--- config.mk ---
export PLATFORM = ihp-sg13g2
export DESIGN_NAME = hps_tile_fetch_ctrl
export DESIGN_NICKNAME = d
export VERILOG_FILES = /design/src/rtl/img_pkg.sv /design/src/rtl/tile_addr_gen.sv /design/src/rtl/hps_tile_fetch_ctrl.sv
export SDC_FILE = /design/constraint.sdc
export NUM_CORES = 1
export LEC_CHECK = 0
export BUFFER_PORTS_ARGS = -buffer_cell sg13g2_buf_2
export CAP_MARGIN = 5
export CORE_ASPECT_RATIO = 1.4
export CORE_MARGIN = 20
export CORE_UTILIZATION = 35
export CTS_CLUSTER_SIZE = 6
export DETAILED_ROUTE_END_ITERATION = 10
export HOLD_SLACK_MARGIN = 0.03
export SLEW_MARGIN = 25
export SYNTH_ARGS = -nofsm -noshare
export SYNTH_HDL_FRONTEND = slang
export SYNTH_HIERARCHICAL = 1
export SYNTH_SLANG_ARGS = --single-unit
--- constraint.sdc ---
create_clock -name iCLK -period 2.4 [get_ports iCLK]
set_clock_uncertainty 0.15 [all_clocks]
set_input_delay 0.36 -clock iCLK [delete_from_list [all_inputs] [get_ports iCLK]]
set_output_delay 0.36 -clock iCLK [all_outputs]
set_load 0.01 [all_outputs]
--- src/rtl/img_pkg.sv ---
// img_pkg: frame geometry, FSM state encoding and tile helpers shared by the tile fetch controller
package img_pkg;

    localparam int IMG_W = 640;
    localparam int IMG_H = 480;
    localparam int TILE  = 4;
    localparam int PIX_W = 16;

    typedef enum logic [2:0] {
        S_IDLE  = 3'd0,
        S_CHECK = 3'd1,
        S_ISSUE = 3'd2,
        S_WAIT  = 3'd3,
        S_DONE  = 3'd4
    } state_t;

    // Slot of pixel (dx,dy) inside the 4x4 tile: 4*dy + dx.
    function automatic logic [3:0] idx(input logic [1:0] dx, input logic [1:0] dy);
        return {dy, dx};
    endfunction

    // row*IMG_W as a sum of shifted rows, one term per set bit of IMG_W
    // (for 640 this folds to (row<<9)+(row<<7)).
    function automatic logic [21:0] row_off(input logic [8:0] row);
        logic [21:0] acc;
        acc = '0;
        for (int i = 0; i < 22; i++)
            if (IMG_W[i]) acc = acc + (22'(row) << i);
        return acc;
    endfunction

endpackage

--- src/rtl/tile_addr_gen.sv ---
// tile_addr_gen: tile origin latch, range check and row-major read address walk for one 4x4 tile
//   i_clk, i_rst_n : clock, synchronous active-low reset
//   i_latch        : capture i_row/i_col as the tile origin
//   i_init         : compute line_base from the origin and clear dx/dy
//   i_step         : advance to the next pixel after an accepted read
//   o_range_err    : latched tile would extend past the frame edge
//   o_addr         : word address of the current pixel (line_base + dx)
//   o_dx, o_dy     : current pixel position inside the tile
//   o_last         : current pixel is the final one (dx=3, dy=3)
module tile_addr_gen
    import img_pkg::*;
#(
    parameter int BASE_ADDR = 0
) (
    input  logic        i_clk,
    input  logic        i_rst_n,
    input  logic        i_latch,
    input  logic [8:0]  i_row,
    input  logic [9:0]  i_col,
    input  logic        i_init,
    input  logic        i_step,
    output logic        o_range_err,
    output logic [21:0] o_addr,
    output logic [1:0]  o_dx,
    output logic [1:0]  o_dy,
    output logic        o_last
);

    logic [8:0]  r_row;
    logic [9:0]  r_col;
    logic [21:0] r_line_base;
    logic [1:0]  r_dx;
    logic [1:0]  r_dy;

    always_ff @(posedge i_clk) begin
        if (!i_rst_n) begin
            r_row       <= '0;
            r_col       <= '0;
            r_line_base <= '0;
            r_dx        <= '0;
            r_dy        <= '0;
        end else begin
            if (i_latch) begin
                r_row <= i_row;
                r_col <= i_col;
            end
            if (i_init) begin
                r_line_base <= 22'(BASE_ADDR) + row_off(r_row) + 22'(r_col);
                r_dx        <= '0;
                r_dy        <= '0;
            end else if (i_step) begin
                // dx wraps 3->0 on its own; the end of a tile row moves down one frame line
                r_dx <= r_dx + 2'd1;
                if (r_dx == 2'd3) begin
                    r_dy        <= r_dy + 2'd1;
                    r_line_base <= r_line_base + 22'(IMG_W);
                end
            end
        end
    end

    assign o_range_err = (({1'b0, r_row} + 10'(TILE)) > 10'(IMG_H)) ||
                         (({1'b0, r_col} + 11'(TILE)) > 11'(IMG_W));
    assign o_addr      = r_line_base + 22'(r_dx);
    assign o_dx        = r_dx;
    assign o_dy        = r_dy;
    assign o_last      = &{r_dx, r_dy};

endmodule

--- src/rtl/hps_tile_fetch_ctrl.sv ---
// hps_tile_fetch_ctrl: HPS start/done handshake that reads a 4x4 pixel tile from the frame buffer
//   iCLK, iRST_N          : clock, synchronous active-low reset
//   iSTART                : HPS start level (already synchronised); a rising edge in IDLE starts a fetch
//   iROW, iCOL            : tile top-left pixel
//   oMEM_RD, oMEM_ADDR    : one-cycle read strobe and word address
//   iMEM_DATA, iMEM_VALID : read return, one or more cycles after the strobe
//   oTILE                 : 16 pixels, pixel k = 4*dy+dx at [16k+15:16k]
//   oDONE, oERR           : fetch finished / failed (range or timeout); held until iSTART drops
//   oBUSY, oSTATE         : not-idle flag and raw state code for the HPS state PIO
module hps_tile_fetch_ctrl
    import img_pkg::*;
#(
    parameter int BASE_ADDR = 0,
    parameter int TIMEOUT   = 255
) (
    input  logic         iCLK,
    input  logic         iRST_N,
    input  logic         iSTART,
    input  logic [8:0]   iROW,
    input  logic [9:0]   iCOL,
    output logic         oMEM_RD,
    output logic [21:0]  oMEM_ADDR,
    input  logic [15:0]  iMEM_DATA,
    input  logic         iMEM_VALID,
    output logic [255:0] oTILE,
    output logic         oDONE,
    output logic         oERR,
    output logic         oBUSY,
    output logic [2:0]   oSTATE
);

    localparam int TW = (TIMEOUT > 1) ? $clog2(TIMEOUT + 1) : 1;

    state_t         r_state;
    logic           r_start_q;
    logic [TW-1:0]  r_tmo;
    logic [255:0]   r_tile;
    logic           r_done;
    logic           r_err;

    logic           w_start_edge;
    logic           w_range_err;
    logic [21:0]    w_addr;
    logic [1:0]     w_dx;
    logic [1:0]     w_dy;
    logic           w_last;

    assign w_start_edge = iSTART & ~r_start_q;

    tile_addr_gen #(.BASE_ADDR(BASE_ADDR)) u_addr (
        .i_clk       (iCLK),
        .i_rst_n     (iRST_N),
        .i_latch     ((r_state == S_IDLE) && w_start_edge),
        .i_row       (iROW),
        .i_col       (iCOL),
        .i_init      (r_state == S_CHECK),
        .i_step      ((r_state == S_WAIT) && iMEM_VALID),
        .o_range_err (w_range_err),
        .o_addr      (w_addr),
        .o_dx        (w_dx),
        .o_dy        (w_dy),
        .o_last      (w_last)
    );

    always_ff @(posedge iCLK) begin
        if (!iRST_N) begin
            r_state   <= S_IDLE;
            // Tracking iSTART through reset means a level held across reset exit is not an edge.
            r_start_q <= iSTART;
            r_tmo     <= '0;
            r_tile    <= '0;
            r_done    <= 1'b0;
            r_err     <= 1'b0;
        end else begin
            r_start_q <= iSTART;
            case (r_state)
                S_IDLE:
                    if (w_start_edge) r_state <= S_CHECK;
                S_CHECK:
                    if (w_range_err) begin
                        r_err   <= 1'b1;
                        r_done  <= 1'b1;
                        r_state <= S_DONE;
                    end else begin
                        r_state <= S_ISSUE;
                    end
                S_ISSUE: begin
                    r_tmo   <= TW'(TIMEOUT);
                    r_state <= S_WAIT;
                end
                S_WAIT:
                    if (iMEM_VALID) begin
                        r_tile[{idx(w_dx, w_dy), 4'd0} +: PIX_W] <= iMEM_DATA;
                        r_done  <= w_last;
                        r_state <= w_last ? S_DONE : S_ISSUE;
                    end else if (r_tmo <= TW'(1)) begin
                        // Last allowed wait cycle passed with no data: abandon, keep filled slots.
                        r_err   <= 1'b1;
                        r_done  <= 1'b1;
                        r_state <= S_DONE;
                    end else begin
                        r_tmo <= r_tmo - TW'(1);
                    end
                S_DONE:
                    if (!iSTART) begin
                        r_done  <= 1'b0;
                        r_err   <= 1'b0;
                        r_state <= S_IDLE;
                    end
                default:
                    r_state <= S_IDLE;
            endcase
        end
    end

    assign oMEM_RD   = (r_state == S_ISSUE);
    assign oMEM_ADDR = oMEM_RD ? w_addr : '0;
    assign oTILE     = r_tile;
    assign oDONE     = r_done;
    assign oERR      = r_err;
    assign oBUSY     = (r_state != S_IDLE);
    assign oSTATE    = r_state;

endmodule

==> results of run 1 <==
## per-stage QoR
step	area (um^2)	power [uW]
after floorplan	32000	7610
after global placement	34400	7740
after detailed placement	34400	7750
after CTS	37400	13500
after global routing	37500	13800
final	37500	13500
## state kept, by name (all words and copies together), names as in the netlist
signal / count
oTILE: 256
oDONE: 1
u_addr/r_col: 10
oERR: 1
u_addr/o_dx: 2
u_addr/o_dy: 2
r_start_q: 1
r_tmo: 8
oSTATE: 3
u_addr/r_line_base: 22
u_addr/r_row: 9
## cell usage after synthesis, drive strengths merged
master | number | share of area [%]
a21o | 5 | 0.21
a21oi | 184 | 6.7
a221oi | 7 | 0.34
a22oi | 7 | 0.26
and2 | 152 | 4.6
and3 | 4 | 0.17
and4 | 3 | 0.15
buf | 157 | 6.4
dfrbpq | 315 | 52
inv | 38 | 0.70
mux2 | 118 | 7.2
nand2 | 196 | 4.8
nand2b | 164 | 5.0
nand3 | 47 | 1.4
nand3b | 2 | 0.085
nand4 | 13 | 0.48
nor2 | 69 | 1.7
nor2b | 6 | 0.18
nor3 | 34 | 1.1
nor4 | 22 | 1.1
o21ai | 54 | 1.6
or2 | 9 | 0.27
or3 | 7 | 0.30
or4 | 4 | 0.20
tiehi | 2 | 0.049
xnor2 | 40 | 2.0
xor2 | 21 | 1.0
## critical path, stage by stage (launching register included)
cell	delay, ps
dfrbpq_2	200
and3_1	120
o21ai_1	90
nor2_2	70
and4_2	190
nand4_1	130
buf_4	120
nor2_2	130
nand3_1	130
xnor2_1	100
and2_1	120
buf_2	90
## final cells by class
type | instances | share of cell area [%]
clock buffers | 66 | 7.93
inverters | 38 | 0.557
multi-input cells | 1168 | 32.5
flip-flops and latches | 315 | 41.2
tie cells | 315 | 6.10
repair buffers | 509 | 11.7
## cell families after synthesis
kind of cell,synth area share (%)
simple gates,21.6
xor+xnor,2.98
flops,51.9
other cells,0.0488
mux,7.20
compound gates,9.19
buf+inv,7.07
## repair_timing
action,CTS,global route
gates cloned,0,0
setup endpoints to repair,11,9
setup buffers,1,7
resized for setup,1,5
hold buffers,1,0
pin swaps,4,5
endpoints found under the hold margin,1,0
## final timing paths
path | start | endpoint | slack [ps] | cells past startpoint
hold reg to reg | oTILE[207] | oTILE[207] | 140 | 2
setup reg to reg | u_addr/o_dx[1] | oTILE[247] | 330 | 6
hold / removal | iROW[8] | u_addr/r_row[8] | 110 | 3
setup / recovery | u_addr/r_line_base[1] | oMEM_ADDR[21] | 130 | 11
## per-layer routing
layer / wire length, um / up-vias
Metal3: 35600 / 195
Metal1: - / 6957
Metal5: 4 / -
Metal2: 38200 / 6075
Metal4: 962 / 2
## where the power goes
part           switching [uW]  internal (uW)
Combinational             340            146
Clock                    1790           3960
Sequential               43.9           7180
Total                    2170          11300
==> flow_metrics.env, run 1 <==
export IMPL_antenna_found_initial=1
export IMPL_vdd_drop_max_mv=5.13
export IMPL_min_period_ps=2270
export IMPL_fin_hold_ws_ps=106
export IMPL_use_metal2_pct=20.6
export IMPL_die_w_um=286
export IMPL_drive_gt1_share_pct=20.3
export IMPL_leakage_uw=3.09
export IMPL_synthCells=1680
export IMPL_place_inst=2336
export IMPL_ys_ff_latch=315
export IMPL_cts_sinks=315
export IMPL_grt_busiest_layer="Metal2"
export IMPL_die_area_mm2=0.110
export IMPL_finalSetupViolCount=0
export IMPL_cap_violations=0
export IMPL_cts_buffers=62
export IMPL_worst_pin_slew_ps=841
export IMPL_gp_congestion=0.537
export IMPL_totalNegativeSetupSlack_ps=0
export IMPL_hold_viol_final=0
export IMPL_outcome="finished, final reports clean"
export IMPL_syn_cell_area_mm2=0.0297
export IMPL_min_path_type="in -> reg"
export IMPL_final_util_pct=44.8
export IMPL_final_cells=2411
export IMPL_grtUsagemetal4_pct=0.00387
export IMPL_fmax_ghz=0.440
export IMPL_crit_arrival_ps=1760
export IMPL_post_place_ws_ps=183
export IMPL_critPathCaptureType="output port"
export IMPL_period_share_pct=94.8
export IMPL_drt_pass1_iterations=4
export IMPL_synth_cell_types=37
export IMPL_drv_fanout=0
export IMPL_yosysWarnings=4
export IMPL_final_common_cell="buf_2"
export IMPL_slew_headroom_pct=66.5
export IMPL_htreeDepth=3
export IMPL_clock_latency_ps=280
export IMPL_dp_hpwl_um=58900
export IMPL_grt_pass1_wl_um=108000
export IMPL_grt_max_degree=9
export IMPL_cts_tree="done"
export IMPL_fp_row_count=90
export IMPL_core_area_mm2=0.0836
export IMPL_cp_data_required_time_ps=1890
export IMPL_setup_ws_ps=125
export IMPL_fillers=4998
export IMPL_rsz0062_at_grt="yes"
export IMPL_most_common_layout_cells="buf_2, tiehi, dfrbpq_1"
export IMPL_grt_ovfl_total=0
export IMPL_criticalPathCategory="reg -> out"
export IMPL_initial_core_util_pct=35.6
export IMPL_final_net_count=2448
export IMPL_fp_dieH_um=385
export IMPL_ant_nets=0
export IMPL_remaining_drc_errors=0
export IMPL_clk_path_buf_depth=3
export IMPL_clk_pin_slew_worst_paths_ps=20
export IMPL_dr_first_iter_drc_count=676
export IMPL_avgRoutedWirePerCell_um=31.0
export IMPL_drt_total_wl_um=74800
export IMPL_n_antenna_cell=0
export IMPL_syn_to_final_growth_pct=26.0
export IMPL_crit_fanout=6
export IMPL_slew_viol_final=0
export IMPL_top_level_ports=324
export IMPL_num_vias=13229
export IMPL_routed_via_density=5.49
export IMPL_grt_pass1_vias=13534
export IMPL_num_tap_cells=0
export IMPL_metal3_usage_pct=14.6
export IMPL_port_buffers=323
export IMPL_power_per_cell_area_mw_per_mm2=359
export IMPL_syn_area_per_cell_um2=17.7
export IMPL_start_kind="flip-flop"
export IMPL_track_usage_pct=8.66
export IMPL_multi_input_area_mm2=0.0122
export IMPL_cts_root_buffer="buf_16"
export IMPL_yosysSeqAreaShare_pct=51.9
export IMPL_regArea_mm2=0.0154
Note: power is estimated with default switching activity, not from simulation.
==> inputs of run 2 (changes only) <==
- CTS_BUF_LIST: default -> sg13g2_buf_2 sg13g2_buf_4 sg13g2_buf_8
- CTS_CLUSTER_SIZE: 6 -> 7
==> run 2 against run 1 <==
Effect of this change:
- global-route usage shrank 0.063 points
- sequential share of layout area grew 1.6 points
- critical path depth grew 1
- combinational power grew 3%
- maximum frequency shrank 2.5%
- non-clock buffer count grew 15
- first-iteration DRC count grew 4.3%
- core utilization shrank 1.7 points
- via count is essentially flat
- die area is the same
- critical path type unchanged
==> flow_metrics.env, run 2 (synthesis results as in run 1) <==
export IMPL_critPathCaptureType="output port"
export IMPL_core_area_mm2=0.0836
export IMPL_leakage_uw=3.13
export IMPL_vdd_drop_max_mv=3.10
export IMPL_post_place_ws_ps=183
export IMPL_grt_pass1_vias=13518
export IMPL_dp_hpwl_um=58900
export IMPL_initial_core_util_pct=35.6
export IMPL_final_util_pct=43.2
export IMPL_ant_nets=0
export IMPL_largest_reg_flops=256
export IMPL_setup_ws_ps=66.9
export IMPL_syn_to_final_growth_pct=21.4
export IMPL_fp_dieH_um=385
export IMPL_criticalPathCategory="reg -> out"
export IMPL_remaining_drc_errors=0
export IMPL_drt_total_wl_um=74200
export IMPL_routed_via_density=5.47
export IMPL_port_buffers=323
export IMPL_most_common_layout_cells="buf_2, tiehi, dfrbpq_1"
export IMPL_num_vias=13233
export IMPL_grt_ovfl_total=0
export IMPL_ff2ff_path_depth=6
export IMPL_min_period_ps=2330
export IMPL_hold_viol_final=0
export IMPL_min_path_type="in -> reg"
export IMPL_clock_latency_ps=320
export IMPL_cts_root_buffer="buf_8"
export IMPL_antenna_found_initial=1
export IMPL_final_common_cell="buf_2"
export IMPL_die_area_mm2=0.110
export IMPL_slew_viol_final=0
export IMPL_dr_first_iter_drc_count=705
export IMPL_grt_max_degree=9
export IMPL_n_antenna_cell=0
export IMPL_gp_congestion=0.537
export IMPL_cts_sinks=315
export IMPL_clk_pin_slew_worst_paths_ps=30
export IMPL_outcome="finished, final reports clean"
export IMPL_clk_path_buf_depth=3
export IMPL_worstPathCellList="and3_1 -> o21ai_1 -> nor2_2 -> and4_2 -> nand4_1 -> buf_4 -> nor2_2 -> buf_1 -> nand2_1 -> xnor2_1 -> and2_1 -> buf_2"
export IMPL_slew_headroom_pct=67.1
export IMPL_cp_buffers_inverters=3
export IMPL_cts_tree="done"
export IMPL_htreeDepth=3
export IMPL_finalSetupViolCount=0
export IMPL_drv_fanout=0
export IMPL_slowest_delay_ps=200
export IMPL_drive_gt1_share_pct=19.9
export IMPL_cts_buffers=54
export IMPL_holdPathStages=3
export IMPL_path_depth=12
export IMPL_path_delay_family="simple AND/OR/NAND/NOR gates"
export IMPL_cp_slowest_cell="dfrbpq_2"
export IMPL_worst_pin_slew_ps=824
export IMPL_rsz0062_at_grt="yes"
export IMPL_die_w_um=286
export IMPL_grt_pass1_wl_um=107000
export IMPL_crit_fanout=5
export IMPL_drt_pass1_iterations=4
export IMPL_start_kind="flip-flop"
export IMPL_cap_violations=0
export IMPL_fp_row_count=90
export IMPL_fmax_ghz=0.429
export IMPL_power_per_cell_area_mw_per_mm2=301
export IMPL_track_usage_pct=8.60
export IMPL_top_level_ports=324
export IMPL_final_net_count=2455
export IMPL_cpMostUsedCell="nor2_2"
export IMPL_period_share_pct=97.2
export IMPL_avgRoutedWirePerCell_um=30.7
export IMPL_crit_arrival_ps=1820
export IMPL_num_tap_cells=0
export IMPL_cp_data_required_time_ps=1890
-- run 2: final timing paths --
kind	slack [ps]	to	from
worst max-delay path	70	oMEM_ADDR[14]	u_addr/o_dx[0]
worst min register to register	140	oTILE[207]	oTILE[207]
worst max register to register	340	oTILE[247]	u_addr/o_dx[1]
worst min-delay path	80	u_addr/r_col[0]	iCOL[0]
-- run 2: layout make-up --
class | count | area, um^2
Multi-Input combinational cell | 1168 | 12200
Tie cell | 315 | 2290
Clock buffer | 57 | 1340
Fill cell | 5110 | 47500
Sequential cell | 315 | 15400
Timing Repair Buffer | 524 | 4620
Inverter | 38 | 209
-- run 2: tightest hold or removal path, delay by kind of cell --
family                 cells  cell delay (ps)
buffers and inverters      1               60
AOI/OAI and AO/OA          1               50
and+or+nand+nor            1               40
-- run 2: report_power, final --
part,total (uW),switching (uW),internal (uW)
registers,7210,44.1,7170
logic,499,340,159
clock network,3150,1410,1750
total,10900,1790,9070
-- run 2: stage by stage --
step                      setup TNS, ps  hold slack, ps  power, uW  cell area (um^2)  cells
after detailed placement              0             136       7750             34400   2336
after floorplan                       0             131       7610             32000   1993
after global routing               -253            31.9      11200             36100   2417
after CTS                             0            30.2      10900             36000   2409
after global placement                0             131       7740             34400   2336
final                                 0            81.5      10900             36100   2417
-- run 2: timing repair --
item,in CTS,in global routing
setup endpoints to repair,11,9
setup buffers,2,6
hold buffers,14,2
pin swaps,4,7
gates resized for setup,4,2
endpoints found under the hold margin,14,2
-- run 2: metal layers --
layer | up-vias | wire length, um | share of wire (%) | track usage, %
Metal2 | 6084 | 37500 | 51 | 20.4
Metal5 | - | 0 | 0 | 0
Metal3 | 188 | 35600 | 48 | 14.5
Metal1 | 6961 | - | - | -
Metal4 | 0 | 1080 | 1.5 | 0.00387
==> inputs of run 3 (changes only) <==
==> constraint.sdc (replaced) <==
create_clock -name iCLK -period 2.4 [get_ports iCLK]
set_clock_uncertainty 0.15 [all_clocks]
set_input_delay 0.48 -clock iCLK [delete_from_list [all_inputs] [get_ports iCLK]]
set_output_delay 0.48 -clock iCLK [all_outputs]
set_load 0.01 [all_outputs]
==> run 3 against run 2 <==
Effect of this change:
- the run now ends with setup timing unresolved
- first-iteration DRC count down 7.2%
- sequential share of layout area about the same
- power about the same
- largest power group unchanged
- wire length down 0.19%
- clock power about the same
- hold slack better by 51 ps
- combinational power down 1%
- critical path depth unchanged
- worst setup slack worse by 82 ps
- core utilization about the same
- clock-buffer cell count unchanged
==> flow_metrics.env, run 3 (synthesis results as in run 1) <==
export IMPL_min_period_ps=2420
export IMPL_drv_fanout=0
export IMPL_place_inst=2357
export IMPL_grt_busiest_layer="Metal2"
export IMPL_antenna_found_initial=0
export IMPL_cap_violations=0
export IMPL_leakage_uw=3.13
export IMPL_rsz0062_at_grt="yes"
export IMPL_drt_total_wl_um=74000
export IMPL_dp_hpwl_um=59000
export IMPL_clock_latency_ps=310
export IMPL_cp_slowest_cell="dfrbpq_2"
export IMPL_power_switching_uw=1790
export IMPL_use_metal2_pct=19.9
export IMPL_power_per_cell_area_mw_per_mm2=301
export IMPL_htreeDepth=3
export IMPL_syn_to_final_growth_pct=21.4
export IMPL_finalSetupViolCount=4
export IMPL_most_common_layout_cells="buf_2, tiehi, dfrbpq_1"
export IMPL_finalPower_uw=10900
export IMPL_clk_path_buf_depth=3
export IMPL_core_area_mm2=0.0836
export IMPL_num_vias=13435
export IMPL_criticalPathCategory="reg -> out"
export IMPL_cts_tree="done"
export IMPL_min_to="r_start_q"
export IMPL_drt_pass1_iterations=5
export IMPL_largest_reg_flops=256
export IMPL_post_place_ws_ps=47.1
export IMPL_fmax_ghz=0.414
export IMPL_slew_headroom_pct=64.9
export IMPL_crit_arrival_ps=1790
export IMPL_slowest_delay_ps=200
export IMPL_hp_start="iSTART"
export IMPL_dpl_cell_area_mm2=0.0346
export IMPL_port_buffers=323
export IMPL_cts_root_buffer="buf_8"
export IMPL_vdd_drop_max_mv=9.31
export IMPL_ant_nets=0
export IMPL_critPathCaptureType="output port"
export IMPL_avgRoutedWirePerCell_um=30.5
export IMPL_fp_row_count=90
export IMPL_slew_viol_final=0
export IMPL_outcome="finished, violations left"
export IMPL_gp_congestion=0.540
export IMPL_r2r_slack_ps=300
export IMPL_grt_ovfl_total=0
export IMPL_hold_viol_final=0
export IMPL_reg2reg_from="oSTATE[0]"
export IMPL_combPwrFrac_pct=4.5
export IMPL_top_level_ports=324
export IMPL_path_delay_family="simple AND/OR/NAND/NOR gates"
export IMPL_cp_data_required_time_ps=1770
export IMPL_fillers=5142
export IMPL_p_seq_share_pct=66.4
export IMPL_holdPathStages=1
export IMPL_final_area_mm2=0.0361
export IMPL_cp_buffers_inverters=3
export IMPL_grt_pass1_wl_um=107000
export IMPL_setup_ws_ps=-15.5
export IMPL_grt_pass1_vias=13705
export IMPL_crit_fanout=4
export IMPL_dr_first_iter_drc_count=654
export IMPL_ff2ff_path_depth=8
export IMPL_totalNegativeSetupSlack_ps=-32.7
export IMPL_min_path_type="in -> reg"
export IMPL_final_cells=2424
export IMPL_clk_pin_slew_worst_paths_ps=30
export IMPL_clkPwrFrac_pct=29.1
export IMPL_n_antenna_cell=0
export IMPL_routed_via_density=5.54
export IMPL_r2r_end="u_addr/r_line_base[21]"
export IMPL_cts_buffers=54
export IMPL_remaining_drc_errors=0
export IMPL_drive_gt1_share_pct=20.5
export IMPL_die_w_um=286
export IMPL_final_common_cell="buf_2"
export IMPL_final_net_count=2462
export IMPL_die_area_mm2=0.110
export IMPL_grtUsagemetal4_pct=0.189
export IMPL_p_int_uw=9070
export IMPL_failed_checks="setup timing"
export IMPL_track_usage_pct=8.61
export IMPL_grt_max_degree=9
export IMPL_start_kind="flip-flop"
export IMPL_worst_pin_slew_ps=880
export IMPL_fp_dieH_um=385
export IMPL_initial_core_util_pct=35.6
export IMPL_cts_sinks=315
export IMPL_num_tap_cells=0
export IMPL_metal3_usage_pct=14.8
export IMPL_period_share_pct=101
export IMPL_switching_share_pct=16.5
export IMPL_worstPathCellList="and3_1 -> o21ai_1 -> nor2_2 -> and4_2 -> nand4_1 -> buf_2 -> buf_1 -> nor2_2 -> nand3_1 -> xnor2_1 -> and2_1 -> buf_2"
## run 3: cell count changes in the layout (fill, tap and decap cells not counted), sizes merged
cell,before,now
buf,565,588
dlygate4sd3,16,0
## run 3: area by class of cell
class | instances | area [um^2] | share of cell area (%)
Tie cell | 315 | 2290 | 6.33
Inverter | 38 | 209 | 0.578
Timing Repair Buffer | 531 | 4610 | 12.8
Multi-Input combinational cell | 1168 | 12200 | 33.8
Clock buffer | 57 | 1340 | 3.73
Sequential cell | 315 | 15400 | 42.8
## run 3: timing repair
item | 4_1_cts | 5_1_grt
gates cloned | 0 | 0
hold buffers | 0 | 0
pin swaps | 11 | 4
setup buffers | 10 | 0
setup endpoints to repair | 12 | 12
gates resized for setup | 11 | 1
## run 3: routing by layer
| metal | share of wire, % | wire, um |
|---|---|---|
| Metal4 | 2.4 | 1810 |
| Metal2 | 49 | 36300 |
| Metal3 | 48 | 35900 |
| Metal5 | 0.028 | 21 |
## run 3: power groups by stage
stage,clock [uW],combinational (uW),sequential [uW]
floorplan,0,354,7250
global placement,0,473,7280
detailed placement,0,480,7280
CTS,3210,483,7210
global route,3420,551,7210
finish,3160,493,7210
## run 3: worst max-delay path by stage
stage,from,end,slack [ps],cells past startpoint
global route,u_addr/o_dx[0],oMEM_ADDR[16],-190,11
detailed placement,u_addr/o_dx[0],oMEM_ADDR[16],50,10
floorplan,u_addr/o_dx[0],oMEM_ADDR[16],220,12
CTS,u_addr/o_dx[0],oMEM_ADDR[16],-70,11
global placement,u_addr/o_dx[0],oMEM_ADDR[16],90,10
finish,u_addr/o_dx[0],oMEM_ADDR[19],-20,12
## run 3: metrics by stage
| step | hold slack (ps) | utilization (%) |
|---|---|---|
| after floorplan | 131 | - |
| after global placement | 127 | 41.4 |
| after detailed placement | 131 | 41.4 |
| after CTS | 81.5 | 43.2 |
| after global routing | 62.4 | 43.2 |
| final | 132 | 43.2 |
